## src/rtl/gfx_pkg.sv

```systemverilog
// Shared graphics types and constants.
//   owner_t : which requester owns the VRAM port
//   state_t : arbiter FSM states
//   burst_t : burst latched in the pick cycle (owner, base byte address, beats-1)
//   VRAM_BEAT_BYTES : address step between consecutive burst beats
package gfx_pkg;

    typedef enum logic {OWN_BG, OWN_OBJ} owner_t;
    typedef enum logic {IDLE, BURST} state_t;

    localparam logic [31:0] VRAM_BEAT_BYTES = 32'd4;

    typedef struct packed {
        owner_t      owner;
        logic [31:0] base;
        logic [1:0]  len;
    } burst_t;

endpackage

```

## src/rtl/vram_rr_picker.sv

```systemverilog
// Combinational round-robin choice between the BG and OBJ requesters.
//   bg_req, obj_req : request lines
//   last_owner      : owner of the previous pick
//   any             : at least one request is pending
//   owner           : chosen requester (only meaningful when any = 1)
module vram_rr_picker
    import gfx_pkg::*;
(
    input  logic   bg_req,
    input  logic   obj_req,
    input  owner_t last_owner,
    output logic   any,
    output owner_t owner
);

    always_comb begin
        any = bg_req | obj_req;
        if (bg_req && obj_req)
            owner = (last_owner == OWN_BG) ? OWN_OBJ : OWN_BG;
        else if (obj_req)
            owner = OWN_OBJ;
        else
            owner = OWN_BG;
    end

endmodule

```

## src/rtl/vram_arbiter.sv

```systemverilog
// Two-requester VRAM burst arbiter (BG and OBJ fetch units).
// A burst is picked in IDLE, then one beat per cycle is issued in BURST.
// Read data returns one cycle after the address and is tagged to its owner.
//   clock, reset            : clock, synchronous active-high reset
//   flush                   : scanline restart, aborts any burst in flight
//   bg_req/addr/len         : BG burst request (len = beats-1)
//   obj_req/addr/len        : OBJ burst request
//   bg_gnt, obj_gnt         : beat issued for that requester this cycle
//   bg_rvalid, obj_rvalid   : rdata belongs to that requester this cycle
//   rdata                   : passthrough of VRAM_mem_data
//   VRAM_mem_addr           : read address (0 when no beat issues)
//   VRAM_mem_data           : read data, one cycle after its address
module vram_arbiter
    import gfx_pkg::*;
(
    input  logic        clock,
    input  logic        reset,
    input  logic        flush,
    input  logic        bg_req,
    input  logic [31:0] bg_addr,
    input  logic [1:0]  bg_len,
    input  logic        obj_req,
    input  logic [31:0] obj_addr,
    input  logic [1:0]  obj_len,
    output logic        bg_gnt,
    output logic        obj_gnt,
    output logic        bg_rvalid,
    output logic        obj_rvalid,
    output logic [31:0] rdata,
    output logic [31:0] VRAM_mem_addr,
    input  logic [31:0] VRAM_mem_data
);

    state_t     state, state_nxt;
    burst_t     cur;
    burst_t     pick_burst;
    logic [1:0] beat;
    owner_t     last_owner;
    logic       pick_any;
    owner_t     pick_owner;
    logic       issue;
    // read-return tag: a beat issued last cycle returns data this cycle
    logic       rv_vld;
    owner_t     rv_own;

    vram_rr_picker u_pick (
        .bg_req     (bg_req),
        .obj_req    (obj_req),
        .last_owner (last_owner),
        .any        (pick_any),
        .owner      (pick_owner)
    );

    always_comb begin
        pick_burst.owner = pick_owner;
        pick_burst.base  = (pick_owner == OWN_OBJ) ? obj_addr : bg_addr;
        pick_burst.len   = (pick_owner == OWN_OBJ) ? obj_len  : bg_len;
    end

    // state register
    always_ff @(posedge clock) begin
        if (reset) state <= IDLE;
        else       state <= state_nxt;
    end

    // next state
    always_comb begin
        state_nxt = state;
        if (flush) begin
            state_nxt = IDLE;
        end else begin
            case (state)
                IDLE:    if (pick_any)         state_nxt = BURST;
                BURST:   if (beat == cur.len)  state_nxt = IDLE;
                default:                       state_nxt = IDLE;
            endcase
        end
    end

    // outputs
    always_comb begin
        issue         = (state == BURST) && !flush;
        bg_gnt        = issue && (cur.owner == OWN_BG);
        obj_gnt       = issue && (cur.owner == OWN_OBJ);
        VRAM_mem_addr = issue ? cur.base + 32'(beat) * VRAM_BEAT_BYTES : 32'd0;
        bg_rvalid     = rv_vld && (rv_own == OWN_BG);
        obj_rvalid    = rv_vld && (rv_own == OWN_OBJ);
        rdata         = VRAM_mem_data;
    end

    // burst datapath, beat counter and read-return tag
    always_ff @(posedge clock) begin
        if (reset) begin
            cur        <= '{owner: OWN_BG, base: 32'd0, len: 2'd0};
            beat       <= 2'd0;
            last_owner <= OWN_OBJ;   // so BG wins the first tie
            rv_vld     <= 1'b0;
            rv_own     <= OWN_BG;
        end else begin
            // flush never kills data already in flight: issue is 0 in the
            // flush cycle, but rv_vld from the previous beat is still shown
            rv_vld <= issue;
            rv_own <= cur.owner;
            if (flush) begin
                beat <= 2'd0;
            end else if (state == IDLE && pick_any) begin
                cur        <= pick_burst;
                beat       <= 2'd0;
                last_owner <= pick_owner;
            end else if (issue) begin
                beat <= (beat == cur.len) ? 2'd0 : beat + 2'd1;
            end
        end
    end

endmodule

```

## config.mk

```make
export PLATFORM = asap7
export DESIGN_NAME = vram_arbiter
export DESIGN_NICKNAME = d
export VERILOG_FILES = /design/src/rtl/gfx_pkg.sv /design/src/rtl/vram_rr_picker.sv /design/src/rtl/vram_arbiter.sv
export SDC_FILE = /design/constraint.sdc
export NUM_CORES = 1
export LEC_CHECK = 0
export ABC_AREA = 1
export BUFFER_PORTS_ARGS = -buffer_cell BUFx2_ASAP7_75t_R
export CAP_MARGIN = 20
export CORE_UTILIZATION = 54
export CORNER = BC
export CTS_CLUSTER_SIZE = 25
export DETAILED_ROUTE_END_ITERATION = 10
export GPL_ROUTABILITY_DRIVEN = 0
export PLACE_DENSITY = 0.95
export SYNTH_ARGS = -nofsm -noshare
export SYNTH_HDL_FRONTEND = slang
export SYNTH_SLANG_ARGS = --single-unit
```

## constraint.sdc

```tcl
# times in ps, capacitances in fF
create_clock -name clock -period 420 [get_ports clock]
set_input_delay 84 -clock clock [delete_from_list [all_inputs] [get_ports clock]]
set_output_delay 84 -clock clock [all_outputs]
set_load 10 [all_outputs]
```

==> results of run 1 <==
## worst max-delay path: stages, from the launching register on
cell and delay [ps]:
DFFHQNx1 56, OR2x2 25, FAx1 42, INVx1 32
NOR2x2 19, INVx4 9, NOR2x2 14, NAND3x1 13
AND2x4 19, NOR2x2 7, BUFx2 26
## registers in the layout, summed over array words and instances (netlist names)
signal	flops
rv_own	1
beat	2
last_owner	1
rv_vld	1
state	1
cur	35
## routing by layer
layer | global-route usage, % | up-vias | share of wire, % | wire length (µm)
M2 | 19.3 | 1897 | 32 | 342
M5 | 4.07 | 12 | 7.0 | 75
M7 | 0 | - | 0 | 0
M4 | 3.90 | 117 | 13 | 137
M3 | 19.8 | 277 | 48 | 516
M6 | 0.281 | 0 | 0.093 | 1
M1 | - | 1539 | - | -
## power by group through the flow
stage	sequential (mW)	clock, mW	combinational, mW
4_1_cts	0.177	0.0942	0.111
3_3_place_gp	0.183	0	0.109
3_5_place_dp	0.183	0	0.111
5_1_grt	0.178	0.0987	0.116
2_1_floorplan	0.180	0	0.120
6_report	0.177	0.0936	0.111
## worst max-delay path by stage
stage,from,endpoint
final,beat[0],VRAM_mem_addr[26]
after global routing,beat[0],VRAM_mem_addr[26]
after CTS,beat[0],VRAM_mem_addr[26]
after detailed placement,beat[0],VRAM_mem_addr[26]
after global placement,beat[0],VRAM_mem_addr[26]
after floorplan,beat[0],VRAM_mem_addr[22]
## layout by cell type, fill, tap and decap left out
| cell | n |
|---|---|
| XNOR2x2 | 6 |
| BUFx3 | 4 |
| FAx1 | 1 |
| OR3x1 | 4 |
| OA211x2 | 7 |
| NAND2x2 | 5 |
| NOR2x2 | 11 |
| NOR3x1 | 2 |
| BUFx2 | 113 |
| DFFHQNx1 | 41 |
| OR2x2 | 1 |
| INVx1 | 24 |
| INVx4 | 1 |
| XOR2x2 | 5 |
| INVx3 | 1 |
| AND2x2 | 31 |
| AND3x1 | 17 |
| BUFx4f | 2 |
| NOR2x1 | 60 |
| BUFx12 | 1 |
| OA21x2 | 75 |
| AOI21x1 | 10 |
| AO32x1 | 1 |
| AND2x4 | 2 |
| NAND3x1 | 9 |
| OAI21x1 | 11 |
| OR4x1 | 1 |
| AO21x1 | 22 |
| AND4x1 | 4 |
| NAND2x1 | 30 |
| INVx2 | 3 |
## layout make-up
class	instances	area [µm²]	area share, %
Sequential cell	41	12.0	21.1
Inverter	29	1.39	2.44
Timing Repair Buffer	112	8.22	14.5
Multi-Input combinational cell	315	32.3	57.0
Tap cell	70	2.04	3.60
Clock buffer	8	0.831	1.46
## logic make-up after synthesis
| logic type | count (synthesis) |
|---|---|
| XOR/XNOR | 11 |
| adder cells (fa/ha/maj) | 1 |
| buffers and inverters | 82 |
| flip-flops | 41 |
| AND/OR/NAND/NOR | 177 |
| AO/OA/AOI/OAI | 126 |
## metrics by stage
step	instances	power, mW	area (µm²)	worst slack, ps	hold slack, ps
after CTS	575	0.382	56.8	27.7	43.4
after floorplan	438	0.300	49.9	101	40.1
after global placement	567	0.292	55.9	86.5	41.7
after detailed placement	567	0.293	55.9	78.0	41.7
after global routing	575	0.392	56.8	18.0	45.6
final	575	0.382	56.8	28.4	43.0
==> summary.md, run 1 <==
| Metric | Value |
|---|---|
| DP Wirelength | 867 µm |
| Crit path max fanout | 5 |
| Core area | 90.3 µm² |
| Reg2reg setup slack | 198 ps |
| CTS Hold Bufs | 0 |
| CP endpoint kind | output pin |
| Sw Share | 31.0% |
| Gr usage total | 9.69% |
| Net Switching | 0.118 mW |
| # IOs | 173 |
| Sequential element share of the synthesized area | 23.9% |
| Wirelength per Cell | 1.87 µm |
| Post-synth top area cell | DFFHQNx1 |
| Synth Flop Type | DFFHQNx1 |
| Clock latency on the worst-skew pair | 40 ps |
| Reg2reg path depth | 5 |
| Average vias per placed instance | 6.68 |
| Commonest cells post-synth | 75 x OA21x2, 60 x NOR2x1, 42 x BUFx2 |
| Largest cells by area after synthesis | DFFHQNx1 24%, OA21x2 15%, NOR2x1 11% |
| Nets@finish | 610 |
| Clock Skew | 3.61 ps |
| Required time of the critical path | 336 ps |
| Syn Nets | 544 |
| Initial Util | 55.3% |
| Post-synth cell types | 31 |
| Simple-gate share of the synthesized area | 34.9% |
| Worst slew margin | 45.5% |
| Critical path class | reg2out |
| Hold Path End | rv_own |
| FILL cells | 492 |
| Clock buffer depth | 2 |
| Largest net degree at the start of global routing | 37 |
| DRT antenna net count | 0 |
| Xor/xnor share of the synthesized area | 3.53% |
| Post_cts resized | 0 |
| Pins over their slew limit | 0 |
| # Max-Cap Violations | 0 |
| Final min period | 392 ps |
| Clock power frac | 24.5% |
| Global-route wire length before repair | 1.72 mm |
| Root Buffer | BUFx2 |
| Final Hold Fails | 0 |
| Vias | 3842 |
| DRC Markers | 0 |
| WP data arrival | 308 ps |
| Maximum vdd drop | 1.84 mV |
| Largest family of logic cells by synthesized area | simple AND/OR/NAND/NOR gates |
| Fraction of the mapped netlist area in compound gates | 26.0% |
| Mapped Avg Cell Area | 0.114 µm² |
| Antenna cells | 0 |
| Adder-cell share of the synthesized area | 0.409% |
| Die ar. | 135 µm² |
| Pwr Density | 6720 mW/mm² |
| Yosys warns | 1 |
| Max Freq | 2550 MHz |
| Post-synthesis cell count | 438 |
| Share of cells above drive strength 1 | 53.1% |
| CTS Buf Count | 5 |
| Leakage | 35.0 nW |
| P&R area growth vs syn | 13.7% |
| # rows | 35 |
| Congestion Overflow GR | 0 |
| Post-CTS Setup Bufs | 0 |
| Worst-Margin Slew | 174 ps |
| Comb pwr share | 29.0% |
| Die height | 11.6 µm |
| FF-to-FF End | cur[5] |
| Status | completed |
| DRT iter0 DRCs | 51 |
| Most frequent cell after synthesis | OA21x2 |
| Final period util | 93.2% |
| DRT Pass-1 Iters | 3 |
| Vias in the first global route | 3913 |
| Worst hold stages | 1 |
| DRT Wirelength | 1.07 mm |
| Core Util, Final | 62.9% |
| Clk pin slew, worst setup/hold paths | 29 ps |
| Internal power | 0.263 mW |
| Die X | 11.6 µm |
| Post-synthesis async set-or-reset flop share | 0% |
| Mapped Area | 49.9 µm² |
| IO Port Bufs | 108 |
| Setup TNS Final | 0 ps |
| Clock Sinks | 41 |
| Hold WC Path Type | reg2reg |
| RR Startpoint | state |
| H-tree lvl count | 2 |
| Share of the synthesized area in the top cell type | 23.9% |
| Critical Path Start Type | flip-flop |
| RSZ-0062 raised after global routing | false |
| CTS tree | built |
| Setup violators final | 0 |
| Worst hold start | cur[34] |
| Power share of the sequential group | 46.5% |
| Yosys reg bits | 41 |
Power figures use the tool's default switching activity.
==> run 2: changes to the inputs <==
CORE_UTILIZATION = 50   (was 54)
PLACE_DENSITY = 0.91   (was 0.95)
clock period = 436 ps   (was 420 ps; I/O delays follow)
==> run 2 against run 1 <==
Cell count grew 0.17%. Via count fell by 0.81%. Cell area is 0.72% higher. Non-clock buffer count is 1 lower. Clock skew is 1.2 ps higher. Global-route usage is 0.74 points lower.
==> summary.md, run 2 (synthesis gave the netlist of run 1 again) <==
| Metric | Value |
|---|---|
| Leakage | 35.4 nW |
| Antenna cells | 0 |
| Status | completed |
| Clock latency on the worst-skew pair | 41 ps |
| Setup violators final | 0 |
| Final Hold Fails | 0 |
| Average vias per placed instance | 6.62 |
| Clk pin slew, worst setup/hold paths | 32 ps |
| Most common cell after layout, fill and taps aside | BUFx2 |
| Congestion Overflow GR | 0 |
| Initial Util | 51.7% |
| Worst-Margin Slew | 178 ps |
| Wirelength per Cell | 1.87 µm |
| Max Freq | 2530 MHz |
| Setup Slack @ Placement | 92.3 ps |
| DRC Markers | 0 |
| FILL cells | 535 |
| Leading registers by flop count | cur x35, beat x2 |
| CP endpoint kind | output pin |
| Hold WC Path Type | reg2reg |
| Post_cts resized | 0 |
| # rows | 36 |
| Clock buffer depth | 2 |
| # IOs | 173 |
| Clock Skew | 4.78 ps |
| Max incr delay on CP | 57 ps |
| Tot Pwr | 0.405 mW |
| Root Buffer | BUFx2 |
| Global-route wire length before repair | 1.71 mm |
| Pins over their slew limit | 0 |
| Core area | 96.6 µm² |
| DP Wirelength | 876 µm |
| Pwr Density | 7090 mW/mm² |
| Storage element area | 12.0 µm² |
| RSZ-0062 raised after global routing | false |
| Largest net degree at the start of global routing | 47 |
| Most frequent cells in the layout | 113 x BUFx2, 75 x OA21x2, 60 x NOR2x1 |
| Multi-input gate area in the final layout | 32.3 µm² |
| CTS Hold Bufs | 0 |
| # Max-Cap Violations | 0 |
| Final hold slack | 44.0 ps |
| Crit path max fanout | 7 |
| CTS Buf Count | 5 |
| Die ar. | 144 µm² |
| Post-route cell area | 57.2 µm² |
| Worst-path cell chain | OR2x2 > FAx1 > NAND2x2 > NOR2x1 > NAND2x2 > NOR2x2 > XOR2x2 > NOR2x2 > BUFx2 |
| Setup TNS Final | 0 ps |
| Maximum vdd drop | 2.57 mV |
| Placed Cells | 568 |
| Final min period | 395 ps |
| Clock Sinks | 41 |
| Critical path class | reg2out |
| Max reg flops | 35 |
| Slowest-stage cell, CP | DFFHQNx1 |
| Critical Path Start Type | flip-flop |
| Gr usage total | 8.94% |
| Final period util | 90.6% |
| DRT Pass-1 Iters | 3 |
| Fin worst setup slack | 41.2 ps |
| Vias in the first global route | 3862 |
| Worst slew margin | 44.2% |
| DRT Wirelength | 1.08 mm |
| IO Port Bufs | 108 |
| Die height | 12.0 µm |
| Core Util, Final | 59.2% |
| Nets@finish | 609 |
| P&R area growth vs syn | 14.5% |
| Placement Cell Area | 55.9 µm² |
| H-tree lvl count | 2 |
| Register with the most flip-flops | cur |
| Post-CTS Setup Bufs | 0 |
| Share of cells above drive strength 1 | 53.0% |
| WP data arrival | 308 ps |
| DRT antenna net count | 0 |
| Vias | 3811 |
| DRT iter0 DRCs | 47 |
| Required time of the critical path | 349 ps |
| Layout Cells excl Fill | 576 |
| CTS tree | built |
| Die X | 12.0 µm |
[run 2: layout make-up]
cell class,count,share of cell area (%)
multi-input cells,315,56.6
flip-flops and latches,41,20.9
repair buffers,111,14.2
well taps,72,3.67
inverters,29,2.42
clock buffers,8,2.22
[run 2: final timing paths]
path | end | cells after the start | slack [ps] | start
max reg2reg | cur[4] | 5 | 178 | state
min | rv_own | 1 | 44 | cur[34]
min reg2reg | rv_own | 1 | 44 | cur[34]
max | VRAM_mem_addr[19] | 9 | 41 | beat[0]
[run 2: power breakdown]
part	switching, mW	internal, mW
sequential	0.0153	0.155
clock	0.0498	0.0771
combinational	0.0505	0.0568
[run 2: per-layer routing]
layer / up-vias / track usage, % / routed length, µm
M7: - / 0 / 0
M5: 4 / 4.01 / 78
M3: 212 / 18.1 / 513
M4: 124 / 3.96 / 125
M2: 1935 / 17.6 / 360
M6: 0 / 0.0868 / 0
M1: 1536 / - / -
[run 2: critical path, delay by kind of cell (launching register included)]
kind / cells / cell delay (ps)
xor+xnor: 1 / 27
flops: 1 / 57
buf+inv: 1 / 30
simple gates: 6 / 115
fa+ha+maj: 1 / 33
==> run 3: changes to the inputs <==
SYNTH_HIERARCHICAL = 1   (was default)
SYNTH_MINIMUM_KEEP_SIZE = 0   (was default)
==> run 3 against run 2 <==
Non-clock buffer count did not move. Total power shrank 12%. Setup slack got worse by 9.8 ps. Hold slack improved by 0.60 ps. First-iteration DRC count grew 85%. Clock power down 43%. Sequential share of layout area is 0.69 points lower. Global-route usage decreased by 0.19 points. Critical path depth rose by 1. Combinational power up 4%. Critical path type unchanged.
==> summary.md, run 3 <==
| Metric | Value |
|---|---|
| Max incr delay on CP | 53 ps |
| P&R area growth vs syn | 13.3% |
| Comb pwr share | 31.3% |
| Yosys reg bits | 41 |
| IO Port Bufs | 108 |
| Reg2reg setup slack | 223 ps |
| Nets@finish | 649 |
| Worst hold start | cur[34] |
| Hold Path End | rv_own |
| # rows | 37 |
| Crit path top cell by count | NAND2x1 |
| Setup Slack @ Placement | 81.7 ps |
| Initial Util | 51.4% |
| Synth Flop Type | DFFHQNx1 |
| Multi-input gate area in the final layout | 33.9 µm² |
| Largest delay share family, worst path | simple AND/OR/NAND/NOR gates |
| Post-synthesis async set-or-reset flop share | 0% |
| Critical Path Start Type | flip-flop |
| Share of cells above drive strength 1 | 41.0% |
| Reg2reg path depth | 6 |
| Final min period | 405 ps |
| RSZ-0062 raised after global routing | false |
| CTS tree | built |
| Final period util | 92.8% |
| Worst-path cell chain | INVx1 > NAND2x1 > FAx1 > NAND2x1 > NOR2x1 > NAND2x2 > NOR2x1 > NAND2x1 > AOI21x1 > BUFx2 |
| FF-to-FF End | cur[23] |
| Largest net degree at the start of global routing | 55 |
| Storage element area | 12.0 µm² |
| Average vias per placed instance | 6.53 |
| Slowest-stage cell, CP | DFFHQNx1 |
| Commonest cells post-synth | 83 x NAND2x1, 51 x BUFx2, 51 x INVx1 |
| Antenna cells | 0 |
| Post-synthesis cell count | 479 |
| FILL cells | 565 |
| Pins over their slew limit | 0 |
| Clock buffer depth | 2 |
| Clock Skew | 4.03 ps |
| DRT Pass-1 Iters | 4 |
| Core area | 101 µm² |
| Max reg flops | 35 |
| DP Wirelength | 854 µm |
| Final Hold Fails | 0 |
| Root Buffer | BUFx2 |
| Worst-Margin Slew | 178 ps |
| Register with the most flip-flops | cur |
| Most frequent cell after synthesis | NAND2x1 |
| Die height | 12.2 µm |
| Wirelength per Cell | 1.70 µm |
| Sequential element share of the synthesized area | 22.9% |
| Required time of the critical path | 349 ps |
| Leakage | 35.0 nW |
| CTS Hold Bufs | 0 |
| Worst hold stages | 1 |
| RR Startpoint | last_owner |
| # IOs | 173 |
| Mapped Avg Cell Area | 0.109 µm² |
| Die ar. | 149 µm² |
| Post_cts resized | 0 |
| Setup violators final | 0 |
| Most common cell after layout, fill and taps aside | BUFx2 |
| Mapped Area | 52.2 µm² |
| Gr usage total | 8.76% |
| DRT Wirelength | 1.05 mm |
| Status | completed |
| Yosys warns | 33 |
| Setup TNS Final | 0 ps |
| # Max-Cap Violations | 0 |
| Most frequent cells in the layout | 114 x BUFx2, 83 x NAND2x1, 51 x INVx1 |
| Post-CTS Setup Bufs | 0 |
| Worst slew margin | 44.2% |
| Final hold slack | 44.6 ps |
| H-tree lvl count | 2 |
| Vias in the first global route | 4107 |
| DRT iter0 DRCs | 87 |
| Clock power frac | 20.5% |
| Congestion Overflow GR | 0 |
| Sw Share | 35.6% |
| Post-synth top area cell | DFFHQNx1 |
| Clock Sinks | 41 |
| DRC Markers | 0 |
| Net Switching | 0.126 mW |
| Die X | 12.2 µm |
| CTS Buf Count | 5 |
| Share of the synthesized area in the top cell type | 22.9% |
| Maximum vdd drop | 2.17 mV |
| Largest cells by area after synthesis | DFFHQNx1 23%, NAND2x1 14%, AOI21x1 10% |
| Clk pin slew, worst setup/hold paths | 30 ps |
| Post-synth cell types | 28 |
| Hold WC Path Type | reg2reg |
| Clock latency on the worst-skew pair | 41 ps |
| Crit path max fanout | 6 |
| Pwr Density | 6010 mW/mm² |
| Vias | 4034 |
| Critical path class | reg2out |
| Internal power | 0.229 mW |
| Power share of the sequential group | 48.2% |
| Global-route wire length before repair | 1.76 mm |
| Buffers & Inverters on Critical Path | 2 |
| CP endpoint kind | output pin |
| Syn Nets | 585 |
| Leading registers by flop count | cur x35, beat x2 |
| WP data arrival | 317 ps |
| DRT antenna net count | 0 |
| Max Freq | 2470 MHz |
| Fin worst setup slack | 31.4 ps |
run 3: changes by cell type in the layout (fill, tap and decap cells not counted), sizes merged, moves of 4 or more:
cell and delta:
AND2 +13, AO21 -19, AOI21 +36, INV +26, NAND2 +49, NOR2 -15, OA21 -69, OA211 +28
XOR2 -4
run 3: power by group through the flow:
| stage | Combinational (mW) | Sequential (mW) | Clock (mW) |
|---|---|---|---|
| after floorplan | 0.118 | 0.174 | 0 |
| after global placement | 0.110 | 0.176 | 0 |
| after detailed placement | 0.112 | 0.176 | 0 |
| after CTS | 0.112 | 0.171 | 0.0733 |
| after global routing | 0.117 | 0.172 | 0.0781 |
| final | 0.111 | 0.171 | 0.0728 |
run 3: per-layer routing:
layer	up-vias	routed length [µm]	share of wire, %	track usage, %
M1	1632	-	-	-
M2	2048	385	37	18.3
M3	239	511	49	18.3
M4	105	107	10	3.42
M5	10	48	4.6	2.43
M6	0	0	0	0.169
M7	-	0	0	0
run 3: area by class of cell:
cell class	count	area share [%]
multi-input cells	331	57.3
clock inverters	2	0.296
flip-flops and latches	41	20.2
clock buffers	6	0.740
repair buffers	111	13.9
well taps	74	3.65
inverters	53	3.97
run 3: cells by family (layout without fill, tap and decap cells):
| logic type | Yosys count | after routing | share of synthesized area, % |
|---|---|---|---|
| AO/OA/AOI/OAI | 104 | 104 | 22.9 |
| XOR/XNOR | 4 | 4 | 1.23 |
| adder cells (fa/ha/maj) | 1 | 1 | 0.391 |
| buffers and inverters | 107 | 172 | 12.3 |
| flip-flops | 41 | 41 | 22.9 |
| AND/OR/NAND/NOR | 222 | 222 | 40.2 |
run 3: worst max-delay path by stage:
| stage | from | to | slack, ps | depth (start not counted) |
|---|---|---|---|---|
| 2_1_floorplan | beat[0] | VRAM_mem_addr[8] | 110 | 7 |
| 3_3_place_gp | beat[0] | VRAM_mem_addr[31] | 88 | 10 |
| 3_5_place_dp | beat[0] | VRAM_mem_addr[31] | 82 | 10 |
| 4_1_cts | beat[0] | VRAM_mem_addr[31] | 32 | 10 |
| 5_1_grt | beat[0] | VRAM_mem_addr[31] | 13 | 10 |
| 6_report | beat[0] | VRAM_mem_addr[31] | 31 | 10 |
run 3: worst register-to-register path: stages, from the launching register on:
cell	delay, ps
DFFHQNx1	43
INVx1	10
AOI21x1	10
INVx2	54
AOI21x1	53
NAND2x1	13
OA211x2	22
run 3: stage by stage:
step,cell area (µm²),power [mW],util (%),std cells
finish,59.1,0.355,58.3,618
global route,59.1,0.367,58.3,618
CTS,59.1,0.356,58.3,618
detailed placement,58.5,0.288,57.7,610
global placement,58.5,0.287,57.7,610
floorplan,52.2,0.292,-,479
